`config.mk`:
```
export PLATFORM = ihp-sg13g2
export DESIGN_NAME = z_test_ctrl_flat
export DESIGN_NICKNAME = d
export VERILOG_FILES = /design/src/rtl/z_test_ctrl_if.sv /design/src/rtl/z_test_ctrl.sv /design/src/flat_wrapper.sv
export SDC_FILE = /design/constraint.sdc
export NUM_CORES = 1
export LEC_CHECK = 0
export BUFFER_PORTS_ARGS = -buffer_cell sg13g2_buf_2
export CORE_MARGIN = 20
export CORE_UTILIZATION = 50
export DETAILED_ROUTE_END_ITERATION = 16
export PLACE_DENSITY = 0.81
export SLEW_MARGIN = 20
export SYNTH_ARGS = -nofsm -noshare
export SYNTH_HDL_FRONTEND = slang
export SYNTH_SLANG_ARGS = --single-unit
```
`constraint.sdc`:
```
create_clock -name clk_i -period 3 [get_ports clk_i]
set_input_delay 0.15 -clock clk_i [delete_from_list [all_inputs] [get_ports clk_i]]
set_output_delay 0.15 -clock clk_i [all_outputs]
set_load 0.005 [all_outputs]
```
`src/rtl/z_test_ctrl_if.sv`:
```
// z_test_ctrl_if: fragment, result and depth-RAM signals of the depth-test
// sequencer, bundled into one interface.
//   frag_*  : fragment request (valid/ready), rasteriser -> controller
//   res_*   : test result (valid/ready), controller -> consumer
//   ram_*   : depth RAM port (1-cycle read latency), controller -> RAM
// modport slave  : the controller's view (sinks fragments, drives the RAM)
// modport master : the environment's view (rasteriser, result sink, RAM)
interface z_test_ctrl_if #(
  parameter int Z_SIZE       = 8,
  parameter int X_PIXEL_SIZE = 2,
  parameter int Y_PIXEL_SIZE = 2,
  parameter int ADDR_W       = 4,
  parameter int TAG_W        = 4
);
  logic                    frag_valid;
  logic                    frag_ready;
  logic [X_PIXEL_SIZE-1:0] frag_x;
  logic [Y_PIXEL_SIZE-1:0] frag_y;
  logic [Z_SIZE-1:0]       frag_z;
  logic [TAG_W-1:0]        frag_tag;

  logic                    res_valid;
  logic                    res_ready;
  logic                    res_pass;
  logic [TAG_W-1:0]        res_tag;

  logic [ADDR_W-1:0]       ram_addr;
  logic                    ram_rd_en;
  logic [Z_SIZE-1:0]       ram_rdata;
  logic                    ram_wr_en;
  logic [Z_SIZE-1:0]       ram_wdata;

  modport slave (
    input  frag_valid, frag_x, frag_y, frag_z, frag_tag, res_ready, ram_rdata,
    output frag_ready, res_valid, res_pass, res_tag,
           ram_addr, ram_rd_en, ram_wr_en, ram_wdata
  );

  modport master (
    output frag_valid, frag_x, frag_y, frag_z, frag_tag, res_ready, ram_rdata,
    input  frag_ready, res_valid, res_pass, res_tag,
           ram_addr, ram_rd_en, ram_wr_en, ram_wdata
  );
endinterface

```
`src/rtl/z_test_ctrl.sv`:
```
// z_test_ctrl: owns the depth RAM and time-shares it between per-fragment
// depth tests (read, compare, conditional write) and whole-buffer clears.
// Ports:
//   clk_i, rst_ni      clock, synchronous active-low reset
//   clear_i            clear request pulse, remembered until serviced
//   depth_func_i       GL compare code, captured with each fragment
//   depth_write_en_i   depth mask, captured with each fragment
//   bus (slave)        fragment in, result out, depth RAM port
//   clear_busy_o       clear pending or running
//   clear_done_o       one-cycle pulse after the last clear write
module z_test_ctrl #(
  parameter int Z_SIZE       = 8,
  parameter int X_RES        = 4,
  parameter int Y_RES        = 4,
  parameter int X_PIXEL_SIZE = $clog2(X_RES),
  parameter int Y_PIXEL_SIZE = $clog2(Y_RES),
  parameter int ADDR_W       = $clog2(X_RES*Y_RES),
  parameter int TAG_W        = 4,
  parameter logic [Z_SIZE-1:0] CLEAR_VAL = '1
) (
  input  logic       clk_i,
  input  logic       rst_ni,
  input  logic       clear_i,
  input  logic [2:0] depth_func_i,
  input  logic       depth_write_en_i,
  z_test_ctrl_if.slave bus,
  output logic       clear_busy_o,
  output logic       clear_done_o
);

  localparam logic [ADDR_W-1:0] LAST = ADDR_W'(X_RES*Y_RES - 1);

  typedef enum logic [2:0] {IDLE, CLEAR, RD, CMP, OUT} state_t;

  state_t              state, nxt;
  logic                pending;
  logic [ADDR_W-1:0]   cnt;
  logic                done;
  logic [ADDR_W-1:0]   cap_addr;
  logic                cap_oor;
  logic [Z_SIZE-1:0]   cap_z;
  logic [TAG_W-1:0]    cap_tag;
  logic [2:0]          cap_func;
  logic                cap_we;
  logic                res_pass, cmp, pass;
  logic [TAG_W-1:0]    res_tag;

  logic                frag_ready, res_valid, rd_en, wr_en;
  logic [ADDR_W-1:0]   addr;
  logic [Z_SIZE-1:0]   wdata;
  logic [ADDR_W-1:0]   frag_addr;
  logic                frag_oor, take;

  // Linear address; only meaningful when the coordinate is in range.
  assign frag_addr = ADDR_W'(bus.frag_y) * ADDR_W'(Y_RES > 0 ? X_RES : 0)
                   + ADDR_W'(bus.frag_x);
  assign frag_oor  = (32'(bus.frag_x) >= 32'(X_RES)) ||
                     (32'(bus.frag_y) >= 32'(Y_RES));
  assign take      = (state == IDLE) && !pending && bus.frag_valid;

  // Captured z is the left operand: pass means "z <op> stored".
  always_comb begin
    cmp = 1'b0;
    case (cap_func)
      3'd0:    cmp = 1'b0;
      3'd1:    cmp = cap_z <  bus.ram_rdata;
      3'd2:    cmp = cap_z <= bus.ram_rdata;
      3'd3:    cmp = cap_z >  bus.ram_rdata;
      3'd4:    cmp = cap_z >= bus.ram_rdata;
      3'd5:    cmp = cap_z == bus.ram_rdata;
      3'd6:    cmp = cap_z != bus.ram_rdata;
      default: cmp = 1'b1;
    endcase
  end
  assign pass = cmp && !cap_oor;

  always_comb begin
    nxt        = state;
    frag_ready = 1'b0;
    res_valid  = 1'b0;
    rd_en      = 1'b0;
    wr_en      = 1'b0;
    addr       = cap_addr;
    wdata      = cap_z;
    case (state)
      IDLE: begin
        // A pending clear blocks fragment intake so it wins ties.
        if (pending) nxt = CLEAR;
        else begin
          frag_ready = 1'b1;
          if (bus.frag_valid) nxt = RD;
        end
      end
      CLEAR: begin
        wr_en = 1'b1;
        addr  = cnt;
        wdata = CLEAR_VAL;
        if (cnt == LAST) nxt = IDLE;
      end
      RD: begin
        rd_en = !cap_oor;
        nxt   = CMP;
      end
      CMP: begin
        wr_en = pass && cap_we;
        nxt   = OUT;
      end
      OUT: begin
        res_valid = 1'b1;
        if (bus.res_ready) nxt = IDLE;
      end
      default: nxt = IDLE;
    endcase
  end

  always_ff @(posedge clk_i) begin
    if (!rst_ni) begin
      state    <= IDLE;
      pending  <= 1'b0;
      cnt      <= '0;
      done     <= 1'b0;
      cap_addr <= '0;
      cap_oor  <= 1'b0;
      cap_z    <= '0;
      cap_tag  <= '0;
      cap_func <= '0;
      cap_we   <= 1'b0;
      res_pass <= 1'b0;
      res_tag  <= '0;
    end else begin
      state <= nxt;
      // Ending the clear drops any request that arrived during it.
      if (state == CLEAR && cnt == LAST) pending <= 1'b0;
      else if (clear_i)                  pending <= 1'b1;
      done <= (state == CLEAR) && (cnt == LAST);
      cnt  <= (state == CLEAR) ? cnt + 1'b1 : '0;
      if (take) begin
        cap_addr <= frag_addr;
        cap_oor  <= frag_oor;
        cap_z    <= bus.frag_z;
        cap_tag  <= bus.frag_tag;
        cap_func <= depth_func_i;
        cap_we   <= depth_write_en_i;
      end
      if (state == CMP) begin
        res_pass <= pass;
        res_tag  <= cap_tag;
      end
    end
  end

  assign bus.frag_ready = frag_ready;
  assign bus.res_valid  = res_valid;
  assign bus.res_pass   = res_pass;
  assign bus.res_tag    = res_tag;
  assign bus.ram_addr   = addr;
  assign bus.ram_rd_en  = rd_en;
  assign bus.ram_wr_en  = wr_en;
  assign bus.ram_wdata  = wdata;
  assign clear_busy_o   = pending || (state == CLEAR);
  assign clear_done_o   = done;

endmodule

```
`src/flat_wrapper.sv`:
```
// flat-port wrapper written by rule: the top's interface ports become plain ports
module z_test_ctrl_flat 
#(
  parameter int Z_SIZE       = 8,
  parameter int X_RES        = 4,
  parameter int Y_RES        = 4,
  parameter int X_PIXEL_SIZE = $clog2(X_RES),
  parameter int Y_PIXEL_SIZE = $clog2(Y_RES),
  parameter int ADDR_W       = $clog2(X_RES*Y_RES),
  parameter int TAG_W        = 4,
  parameter logic [Z_SIZE-1:0] CLEAR_VAL = '1
)
  (clk_i, rst_ni, clear_i, depth_func_i, depth_write_en_i, clear_busy_o, clear_done_o, bus_frag_valid, bus_frag_x, bus_frag_y, bus_frag_z, bus_frag_tag, bus_res_ready, bus_ram_rdata, bus_frag_ready, bus_res_valid, bus_res_pass, bus_res_tag, bus_ram_addr, bus_ram_rd_en, bus_ram_wr_en, bus_ram_wdata);
  z_test_ctrl_if #(.Z_SIZE(Z_SIZE), .X_PIXEL_SIZE(X_PIXEL_SIZE), .Y_PIXEL_SIZE(Y_PIXEL_SIZE), .ADDR_W(ADDR_W), .TAG_W(TAG_W)) bus_i ();
  input  logic clk_i;
  input  logic rst_ni;
  input  logic clear_i;
  input  logic [2:0] depth_func_i;
  input  logic depth_write_en_i;
  output logic clear_busy_o;
  output logic clear_done_o;
  input wire logic [$bits(bus_i.frag_valid)-1:0] bus_frag_valid;
  input wire logic [$bits(bus_i.frag_x)-1:0] bus_frag_x;
  input wire logic [$bits(bus_i.frag_y)-1:0] bus_frag_y;
  input wire logic [$bits(bus_i.frag_z)-1:0] bus_frag_z;
  input wire logic [$bits(bus_i.frag_tag)-1:0] bus_frag_tag;
  input wire logic [$bits(bus_i.res_ready)-1:0] bus_res_ready;
  input wire logic [$bits(bus_i.ram_rdata)-1:0] bus_ram_rdata;
  output wire logic [$bits(bus_i.frag_ready)-1:0] bus_frag_ready;
  output wire logic [$bits(bus_i.res_valid)-1:0] bus_res_valid;
  output wire logic [$bits(bus_i.res_pass)-1:0] bus_res_pass;
  output wire logic [$bits(bus_i.res_tag)-1:0] bus_res_tag;
  output wire logic [$bits(bus_i.ram_addr)-1:0] bus_ram_addr;
  output wire logic [$bits(bus_i.ram_rd_en)-1:0] bus_ram_rd_en;
  output wire logic [$bits(bus_i.ram_wr_en)-1:0] bus_ram_wr_en;
  output wire logic [$bits(bus_i.ram_wdata)-1:0] bus_ram_wdata;
  assign bus_i.frag_valid = bus_frag_valid;
  assign bus_i.frag_x = bus_frag_x;
  assign bus_i.frag_y = bus_frag_y;
  assign bus_i.frag_z = bus_frag_z;
  assign bus_i.frag_tag = bus_frag_tag;
  assign bus_i.res_ready = bus_res_ready;
  assign bus_i.ram_rdata = bus_ram_rdata;
  assign bus_frag_ready = bus_i.frag_ready;
  assign bus_res_valid = bus_i.res_valid;
  assign bus_res_pass = bus_i.res_pass;
  assign bus_res_tag = bus_i.res_tag;
  assign bus_ram_addr = bus_i.ram_addr;
  assign bus_ram_rd_en = bus_i.ram_rd_en;
  assign bus_ram_wr_en = bus_i.ram_wr_en;
  assign bus_ram_wdata = bus_i.ram_wdata;
  z_test_ctrl #(.Z_SIZE(Z_SIZE), .X_RES(X_RES), .Y_RES(Y_RES), .X_PIXEL_SIZE(X_PIXEL_SIZE), .Y_PIXEL_SIZE(Y_PIXEL_SIZE), .ADDR_W(ADDR_W), .TAG_W(TAG_W), .CLEAR_VAL(CLEAR_VAL)) u_core (.clk_i(clk_i), .rst_ni(rst_ni), .clear_i(clear_i), .depth_func_i(depth_func_i), .depth_write_en_i(depth_write_en_i), .bus(bus_i), .clear_busy_o(clear_busy_o), .clear_done_o(clear_done_o));
endmodule
```
==> results.tsv, run 1 <==
stage	metric	value	unit
drt	post-DR vias/cell	5.347	
synthesis	synthesized instance count	212	
cts	clock tree buffer depth	2	
global_route	gr ovfl total	0	
global_route	initial antenna violation count	0	
synthesis	Synth Cell Area	3384	µm²
timing	setup TNS	0	ns
synthesis	top cell type's share of synthesized area	49.22	%
worst_setup_path	worst endpoint data arrival time	1.52	ns
cells_and_area	Area Growth Syn to Fin	27.72	%
die	die height	122.3	µm
worst_setup_path	Crit Path Max Fanout	4	
worst_setup_path	crit path cell chain	xnor2_1, nand4_1, nor4_2, nor2b_1, mux2_1, a21oi_1, o21ai_1, buf_2	
drt	WL Metal3	3045	µm
synthesis	most numerous cell in the Yosys netlist	dfrbpq_1	
die	Ports	56	
worst_setup_path	CP Launch Type	register	
cells_and_area	# fillers	348	
global_route	GRT Resource Usage Total	6.916	%
place	dpl ws	1.553	ns
die	initial core utilization	51.94	%
cts	CTS tree	built	
worst_setup_path	worst path required time	2.85	ns
cts	# H-tree levels	3	
timing	final number of max-transition violations	0	
place	IO buf count	55	
die	chip width	122.3	µm
place	Placer Congestion	0.5123	
timing	Final WS setup	1.326	ns
die	Rows	21	
cts	CTS root buffer	buf_4	
cts	Worst-Skew Late Latency	0.22	ns
worst_setup_path	CP bufs+invs	1	
drt	DRT Metal2 WL	3936	µm
timing	Setup-failing EPs final	0	
worst_setup_path	Crit-path slowest cell	nor4_2	
cells_and_area	fin util	66.33	%
die	total die area	14950	µm²
worst_setup_path	R2R Setup Slk	1.62	ns
drt	Metal4 WL	169	µm
global_route	first-pass GRT wire length	10830	µm
timing	number of max-fanout violations in the final report	0	
outcome	status	completed	
synthesis	Post-synth top cells	dfrbpq_1 (34), nand2_1 (29), a21oi_1 (25)	
worst_setup_path	Max stage delay on crit path	0.27	ns
cells_and_area	post-route insts no fill	320	
synthesis	largest cells by area after synthesis	dfrbpq_1 (49%), a21oi_1 (6.7%), nand2_1 (6.2%), nand3_1 (5.6%), mux2_1 (4.8%)	
synthesis	Yosys reg bits	34	
drt	Iter 0 DRT Violations	89	
timing	fin crit period	1.674	ns
pwr	Power per Cell Area	238.6	nW/µm²
cts	Clk pin slew, worst setup/hold paths	0.04	ns
timing	final number of hold-violating endpoints	0	
drt	remaining antenna violation count	0	
cts	Post-CTS Hold Fix Bufs	0	
pwr	Pleak	154.9	nW
cells_and_area	Nets	349	
timing	Tcrit/Tclk final	55.79	%
cts	Setup Buffers After CTS	0	
cts	clock sinks	34	
cts	PostCTS Resize Cnt	0	
worst_setup_path	cell family with most CP delay	simple AND/OR/NAND/NOR gates	
drt	drt wl/cell	22.35	µm
drt	DRT Pass-1 Iters	4	
timing	Worst-Margin Slew	0.2650	ns
timing	unrepaired setup endpoints after global routing	false	
synthesis	synth warn	1	
pwr	VDD IR max	2.615	mV
cells_and_area	share of layout cells above drive strength 1	22.50	%
synthesis	cell taking the most area after synthesis	dfrbpq_1	
global_route	pin count of the biggest net entering global routing	9	
synthesis	synth unique cells	27	
worst_hold_path	Min-Delay Path Class	in -> reg	
drt	drt drc	0	
timing	fmax	0.5975	GHz
place	Post-Place Cells	305	
flow_run	max-cap violations	0	
global_route	vias in the first global route	1750	
synthesis	Syn Area/Cell	15.96	µm²
synthesis	sequential cell area fraction in the yosys report	49.22	%
die	total core area	6516	µm²
die	Well Taps	0	
drt	total routed wirelength	7151	µm
worst_setup_path	Crit. End Element	output pin	
cts	CTS Buf Count	9	
synthesis	Most used DFF post-synth	dfrbpq_1	
drt	total number of vias	1711	
worst_setup_path	critical path class	reg -> out	
timing	skew final	0.005163	ns
timing	Worst slew margin	89.43	%
cells_and_area	antenna cells	0	
place	DP HPWL	5833	µm
[metrics by stage]
step | total power, mW | hold WS, ns | area [µm²]
2_1_floorplan | 0.7466 | 0.2365 | 3623
3_3_place_gp | 0.8109 | 0.2874 | 4159
3_5_place_dp | 0.8135 | 0.2899 | 4159
4_1_cts | 1.037 | 0.09162 | 4322
5_1_grt | 1.077 | 0.08405 | 4322
6_report | 1.031 | 0.09805 | 4322
[layout make-up]
class                   instances  area (µm²)  area share [%]
flip-flops and latches         34        1666           38.54
multi-input cells             157        1586           36.69
repair buffers                 69       600.6           13.90
tie cells                      34       246.8           5.709
clock buffers                   9       130.6           3.023
inverters                      11       59.88           1.385
clock inverters                 6       32.66          0.7557
[path summary, 6_finish.rpt]
| path | from | to | cells after the start |
|---|---|---|---|
| max reg2reg | u_core.cap_z[7] | u_core.bus.res_pass | 7 |
| max | u_core.cap_z[7] | bus_ram_wr_en | 8 |
| min reg2reg | u_core.cap_tag[1] | u_core.cap_tag[1] | 2 |
| min | bus_frag_tag[1] | u_core.cap_tag[1] | 3 |
[logic make-up (layout without fill, tap and decap cells)]
family / after synthesis / after routing / synth area share [%]
xor+xnor: 8 / 8 / 3.432
mux: 10 / 10 / 5.416
other cells: 1 / 34 / 0.2145
simple gates: 107 / 107 / 29.01
buf+inv: 20 / 95 / 3.700
compound gates: 32 / 32 / 9.006
flops: 34 / 34 / 49.22
[report_power, final]
group	switching (mW)	total, mW	internal [mW]
clock network	0.108	0.224	0.116
registers	0.0148	0.658	0.644
logic	0.0775	0.148	0.0708
total	0.201	1.03	0.830
[cells in the final DEF (no fill, tap or decap), types with 2 or more instances in the layout]
cell,n
a21oi_1,25
a221oi_1,2
a22oi_1,2
and2_1,7
buf_1,14
buf_2,55
buf_4,9
dfrbpq_1,34
inv_1,17
mux2_1,9
nand2_1,29
nand2b_1,6
nand3_1,21
nand4_1,4
nor2_1,8
nor2b_1,8
nor3_1,5
nor4_2,4
o21ai_1,3
or2_1,10
tiehi,34
xnor2_1,5
xor2_1,3
[layer usage]
layer	part of all wire, %	vias up	GRT usage, %
Metal4	2.4	0	0
Metal1	-	921	-
Metal3	43	30	10.57
Metal2	55	760	17.98
Metal5	0	-	0
[registers in the layout, summed over array words and instances, names as in the netlist]
| register | count |
|---|---|
| u_core.cap_tag | 4 |
| u_core.bus.res_tag | 4 |
| u_core.state | 3 |
| u_core.clear_done_o | 1 |
| u_core.cap_z | 8 |
| u_core.cnt | 4 |
| u_core.cap_we | 1 |
| u_core.bus.res_pass | 1 |
| u_core.cap_addr | 4 |
| u_core.cap_func | 3 |
| u_core.pending | 1 |
[worst reg2reg max path: stages (launching register included)]
cell      delay (ns)
dfrbpq_1        0.23
xnor2_1         0.11
nand4_1         0.23
nor4_2          0.27
nor2b_1         0.08
mux2_1          0.15
a22oi_1         0.10
o21ai_1         0.08
(Power assumes the default switching activity.)
==> run 2: changes to the inputs <==
==> constraint.sdc (replaced) <==
create_clock -name clk_i -period 1.55 [get_ports clk_i]
set_input_delay 0.0775 -clock clk_i [delete_from_list [all_inputs] [get_ports clk_i]]
set_output_delay 0.0775 -clock clk_i [all_outputs]
set_load 0.005 [all_outputs]
==> run 2 against run 1 <==
  * The run now ends with negative setup slack unresolved
  * Routed wire length grew 3.5%
  * Hold slack worse by 0.069 ns
  * Combinational power increased by 100%
  * Setup slack lost 1.4 ns
  * Critical endpoint unchanged
  * Largest power group unchanged
==> results.tsv, run 2 (synthesis gave the netlist of run 1 again) <==
stage	metric	value	unit
global_route	pin count of the biggest net entering global routing	9	
worst_setup_path	Crit Path Max Fanout	4	
die	Rows	21	
place	IO buf count	55	
timing	Fin Hold WS	0.02873	ns
die	die height	122.3	µm
worst_hold_path	Min-Delay Path Class	in -> reg	
place	DP Area	4160	µm²
drt	post-DR vias/cell	5.356	
global_route	first-pass GRT wire length	11090	µm
timing	final number of max-transition violations	0	
timing	Setup-failing EPs final	1	
timing	Tcrit/Tclk final	102.2	%
cells_and_area	Reg with most FFs	u_core.cap_z	
drt	remaining antenna violation count	0	
timing	setup TNS	-0.03338	ns
global_route	initial antenna violation count	0	
pwr	Sequential Power Share	63.4	%
timing	Worst slew margin	87.69	%
cells_and_area	share of layout cells above drive strength 1	25.46	%
cts	CTS root buffer	buf_4	
drt	total routed wirelength	7401	µm
die	total core area	6516	µm²
drt	DRT Metal2 WL	4029	µm
worst_setup_path	R2R Setup Slk	0.14	ns
timing	fin crit period	1.583	ns
flow_run	max-cap violations	0	
drt	Iter 0 DRT Violations	92	
pwr	VDD IR max	5.863	mV
worst_setup_path	Critical path origin	u_core.cap_z[4]	
pwr	clock group share of total power	21.8	%
drt	drt drc	0	
timing	Worst-Margin Slew	0.3086	ns
cts	clock sinks	34	
drt	total number of vias	1746	
outcome	status	finished, violations left	
cts	# H-tree levels	3	
worst_setup_path	Crit. End Element	output pin	
die	chip width	122.3	µm
cts	Clk pin slew, worst setup/hold paths	0.04	ns
outcome	failing checks	negative setup slack	
die	total die area	14950	µm²
worst_setup_path	Crit-path slowest cell	a221oi_1	
worst_setup_path	worst flop-to-flop path endpoint	u_core.bus.res_pass	
worst_setup_path	CP Launch Type	register	
cells_and_area	fin util	67.42	%
drt	WL Metal3	3262	µm
cells_and_area	antenna cells	0	
timing	number of max-fanout violations in the final report	0	
global_route	vias in the first global route	1808	
worst_setup_path	worst path required time	1.47	ns
pwr	Switching Share	19.78	%
worst_setup_path	critical path class	reg -> out	
cells_and_area	max reg flops	8	
worst_setup_path	Max stage delay on crit path	0.24	ns
timing	final number of hold-violating endpoints	0	
pwr	Pleak	154.8	nW
cts	CTS tree	built	
worst_setup_path	crit path cell chain	nand2b_1, a221oi_1, a21oi_2, nor4_2, mux2_1, a21oi_2, o21ai_1, buf_2	
cts	Post-CTS Hold Fix Bufs	0	
timing	skew final	0.003909	ns
pwr	Comb pwr share	14.8	%
worst_setup_path	worst r2r path cells	8	
worst_setup_path	crit path capture	bus_ram_wr_en	
worst_setup_path	cell family with most CP delay	compound AO/OA/AOI/OAI gates	
place	Post-Place Cells	305	
timing	fmax	0.6316	GHz
place	DP HPWL	5737	µm
worst_setup_path	worst endpoint data arrival time	1.51	ns
pwr	Power per Cell Area	458.5	nW/µm²
cells_and_area	post-route design area	4393	µm²
drt	drt wl/cell	22.70	µm
die	initial core utilization	51.94	%
cells_and_area	post-route insts no fill	326	
cts	CTS Buf Count	9	
die	Ports	56	
worst_setup_path	Worst path depth	8	
cells_and_area	most frequent cells in the layout	buf_2 (58), tiehi (34), nand2_1 (29), dfrbpq_1 (28), a21oi_1 (23)	
worst_setup_path	CP bufs+invs	1	
pwr	Sw Pwr	0.3985	mW
place	Placer Congestion	0.5089	
global_route	gr ovfl total	0	
cts	clock tree buffer depth	2	
drt	Metal4 WL	105	µm
worst_setup_path	r2r startpoint	u_core.cap_z[4]	
timing	unrepaired setup endpoints after global routing	true	
die	Well Taps	0	
timing	Final WS setup	-0.03338	ns
pwr	P_int	1.616	mW
drt	DRT Pass-1 Iters	4	
cells_and_area	Nets	355	
cells_and_area	commonest non-fill, non-tap cell in the layout	buf_2	
global_route	GRT Resource Usage Total	6.859	%
cts	Worst-Skew Late Latency	0.22	ns
cells_and_area	Area Growth Syn to Fin	29.81	%
worst_setup_path	cell mode on critical path	a21oi_2	
-- run 2: power groups by stage --
stage / logic [mW] / registers [mW] / clock network (mW)
floorplan: 0.166 / 1.28 / 0
CTS: 0.290 / 1.27 / 0.448
global placement: 0.283 / 1.29 / 0
finish: 0.298 / 1.28 / 0.440
global route: 0.327 / 1.28 / 0.488
detailed placement: 0.287 / 1.29 / 0
-- run 2: final cells by class --
class | count | area, µm²
sequential | 34 | 1677
clock buffer | 9 | 130.6
tie | 34 | 246.8
timing repair buffer | 75 | 649.6
clock inverter | 6 | 32.66
fill | 328 | 2123
inverter | 11 | 59.88
multi-input combinational | 157 | 1597
-- run 2: worst min path at each step --
stage / startpoint / endpoint / slack (ns) / cells after the start
floorplan: rst_ni / u_core.bus.res_tag[0] / 0.16 / 1
global placement: bus_frag_tag[1] / u_core.cap_tag[1] / 0.25 / 3
detailed placement: bus_frag_z[6] / u_core.cap_z[6] / 0.25 / 3
CTS: bus_frag_z[6] / u_core.cap_z[6] / 0.02 / 3
global route: bus_frag_tag[2] / u_core.cap_tag[2] / 0.01 / 3
finish: bus_frag_z[6] / u_core.cap_z[6] / 0.03 / 3
-- run 2: timing repair --
item / CTS / global route
endpoints found under the setup margin: 1 / 1
setup buffers: 2 / 4
endpoints found under the hold margin: 0 / 0
resized for setup: 0 / 9
pin swaps: 5 / 9
gates cloned: 0 / 0
-- run 2: layer usage --
layer | GRT usage, % | vias to the layer above | share of wire (%)
Metal2 | 17.95 | 775 | 54
Metal5 | 0 | - | 0.054
Metal4 | 0 | 2 | 1.4
Metal1 | - | 939 | -
Metal3 | 10.40 | 30 | 44
-- run 2: worst min-delay path, delay by kind of cell --
kind	cells	cell delay, ns
AOI/OAI and AO/OA	1	0.05
and+or+nand+nor	1	0.03
buffers and inverters	1	0.06
-- run 2: per-stage QoR --
step                      setup WS (ns)  total power [mW]
after floorplan                  0.3760             1.445
after global placement           0.2565             1.569
after detailed placement         0.2080             1.575
after CTS                     0.0004529             2.012
after global routing            -0.1074             2.094
final                          -0.03338             2.014
==> run 3: changes to the inputs <==
--- a/config.mk
+++ b/config.mk
@@ -5,6 +5,7 @@
 export SDC_FILE = /design/constraint.sdc
 export NUM_CORES = 1
 export LEC_CHECK = 0
+export ABC_AREA = 1
 export BUFFER_PORTS_ARGS = -buffer_cell sg13g2_buf_2
 export CORE_MARGIN = 20
 export CORE_UTILIZATION = 50
==> run 3 against run 2 <==
  * The flow now finishes without violations
  * Sequential cell count unchanged
  * Synthesized area down 0.16%
  * Sequential share of layout area down 0.29 points
  * Clock skew about the same
  * Utilization up 0.84 points
  * Final cell count up 10%
  * Via count down 4.6%
  * Count of clock-buffer cells in the layout unchanged
  * Critical path type unchanged
  * Total power up 18%
  * Routed wire length down 10%
  * Critical path depth up 7
==> results.tsv, run 3 <==
stage	metric	value	unit
cts	clock sinks	34	
worst_setup_path	CP Launch Type	register	
synthesis	Most used DFF post-synth	dfrbpq_1	
timing	number of max-fanout violations in the final report	0	
cts	Worst-Skew Late Latency	0.22	ns
global_route	GRT Resource Usage Total	6.355	%
synthesis	Syn Area/Cell	13.85	µm²
timing	final number of max-transition violations	0	
timing	Fin Hold WS	0.01726	ns
timing	Worst-Margin Slew	0.3886	ns
cells_and_area	# fillers	343	
timing	Setup-failing EPs final	0	
synthesis	Yosys reg bits	34	
drt	remaining antenna violation count	0	
timing	final number of hold-violating endpoints	0	
cts	CTS tree	built	
place	IO buf count	55	
flow_run	max-cap violations	0	
cells_and_area	Nets	388	
synthesis	sequential cell area fraction in the yosys report	49.30	%
timing	skew final	0.003768	ns
global_route	pin count of the biggest net entering global routing	9	
worst_setup_path	crit path cell chain	inv_2, nand2_2, nand2_2, nor2_2, nand2_2, nor2b_2, nand3_1, inv_1, nor2_2, nand2_2, nand2_2, nand2_2, nand3_1, nand2_1, buf_2	
die	Ports	56	
outcome	status	completed	
worst_setup_path	Crit Path Max Fanout	4	
synthesis	most numerous cell in the Yosys netlist	inv_1	
global_route	first-pass GRT wire length	10230	µm
cts	# H-tree levels	3	
timing	Tcrit/Tclk final	92.47	%
place	DP HPWL	5392	µm
synthesis	synthesized instance count	244	
cts	CTS root buffer	buf_4	
worst_setup_path	worst path required time	1.47	ns
pwr	Pleak	150.7	nW
worst_setup_path	cell mode on critical path	nand2_2	
worst_hold_path	Min-Delay Path Class	in -> reg	
synthesis	top cell type's share of synthesized area	49.30	%
worst_setup_path	Crit. End Element	output pin	
synthesis	Synth Cell Area	3378	µm²
die	Well Taps	0	
cts	Clk pin slew, worst setup/hold paths	0.04	ns
die	chip width	122.2	µm
timing	Final WS setup	0.1167	ns
cells_and_area	most frequent cells in the layout	buf_2 (55), inv_1 (48), tiehi (34), nand2_1 (32), a21oi_1 (30)	
cells_and_area	Area Growth Syn to Fin	30.88	%
drt	total routed wirelength	6640	µm
cells_and_area	antenna cells	0	
die	initial core utilization	52.16	%
pwr	VDD IR max	6.934	mV
pwr	Power per Cell Area	539.7	nW/µm²
drt	post-DR vias/cell	4.638	
cells_and_area	share of layout cells above drive strength 1	28.69	%
cells_and_area	max reg flops	8	
die	total core area	6477	µm²
cts	CTS Buf Count	9	
cts	clock tree buffer depth	2	
synthesis	synth unique cells	22	
drt	Metal4 WL	131	µm
die	die height	122.2	µm
global_route	gr ovfl total	0	
timing	fin crit period	1.433	ns
die	Rows	21	
worst_setup_path	R2R Setup Slk	0.30	ns
synthesis	cell taking the most area after synthesis	dfrbpq_1	
timing	Worst slew margin	84.50	%
global_route	vias in the first global route	1720	
global_route	initial antenna violation count	0	
synthesis	largest cells by area after synthesis	dfrbpq_1 (49%), a21oi_1 (8.3%), nand2_1 (7.7%), o21ai_1 (7.0%), inv_1 (6.8%)	
place	dpl ws	0.3366	ns
drt	DRT Metal2 WL	3692	µm
synthesis	synth warn	1	
drt	drt drc	0	
synthesis	Post-synth top cells	inv_1 (42), nand2_1 (36), dfrbpq_1 (34)	
drt	total number of vias	1665	
drt	WL Metal3	2816	µm
place	Placer Congestion	0.5012	
timing	fmax	0.6977	GHz
worst_setup_path	Crit-path slowest cell	dfrbpq_2	
worst_setup_path	Max stage delay on crit path	0.21	ns
drt	Iter 0 DRT Violations	44	
worst_setup_path	critical path class	reg -> out	
cells_and_area	commonest non-fill, non-tap cell in the layout	buf_2	
drt	drt wl/cell	18.50	µm
drt	DRT Pass-1 Iters	4	
cells_and_area	Reg with most FFs	u_core.cap_z	
worst_setup_path	worst endpoint data arrival time	1.36	ns
die	total die area	14930	µm²
## run 3: layout make-up
type                    instances  area, µm²  area share (%)
clock inverters                 6      32.66          0.7386
flip-flops and latches         34       1675           37.87
tie cells                      34      246.8           5.581
repair buffers                 75      671.3           15.18
clock buffers                   9      130.6           2.954
multi-input cells             150       1372           31.02
inverters                      51      293.9           6.648
## run 3: path summary, 6_finish.rpt
kind,from,to,cells after the start
worst max-delay path,u_core.cap_z[6],bus_ram_wr_en,15
worst min-delay path,depth_write_en_i,u_core.cap_we,3
worst max register to register,u_core.cap_z[6],u_core.bus.res_pass,15
worst min register to register,u_core.cap_tag[0],u_core.bus.res_tag[0],2
## run 3: kinds of logic (layout without fill, tap and decap cells)
| family | Yosys count | in the layout | synth area share, % |
|---|---|---|---|
| other | 1 | 34 | 0.2148 |
| XOR/XNOR | 1 | 1 | 0.4296 |
| AO/OA/AOI/OAI | 58 | 58 | 15.74 |
| multiplexers | 3 | 3 | 1.611 |
| flip-flops | 34 | 34 | 49.30 |
| AND/OR/NAND/NOR | 88 | 88 | 22.13 |
| buffers and inverters | 59 | 141 | 10.58 |
## run 3: per-stage QoR
stage          utilization [%]  power, mW  instances  instance area [µm²]  setup TNS (ns)
6_report                 68.26      2.386        359                 4422               0
5_1_grt                  68.26      2.510        359                 4422        -0.01808
4_1_cts                  66.55      2.377        352                 4311               0
3_5_place_dp             64.03      1.941        337                 4148               0
3_3_place_gp             64.03      1.921        337                 4148               0
2_1_floorplan                -      1.714        277                 3618               0
## run 3: layer usage
metal / share of wire, % / global-route usage, % / vias to the layer above
Metal1: - / - / 976
Metal2: 56 / 16.35 / 671
Metal3: 42 / 9.752 / 18
Metal4: 2.0 / 0.1303 / 0
Metal5: 0 / 0 / -
## run 3: where the power goes
part | switching, mW | internal, mW
combinational | 0.296 | 0.246
clock | 0.212 | 0.224
sequential | 0.0595 | 1.35
total | 0.567 | 1.82
## run 3: what timing repair did
item | in CTS | in global routing
setup buffers | 0 | 4
resized for setup | 0 | 11
hold buffers | 0 | 3
endpoints found under the hold margin | 0 | 3
setup endpoints to repair | 0 | 1
## run 3: critical path: cells and delay by family, from the launching register on
kind | cells | cell delay, ns
buf+inv | 3 | 0.18
simple gates | 12 | 0.74
flops | 1 | 0.21
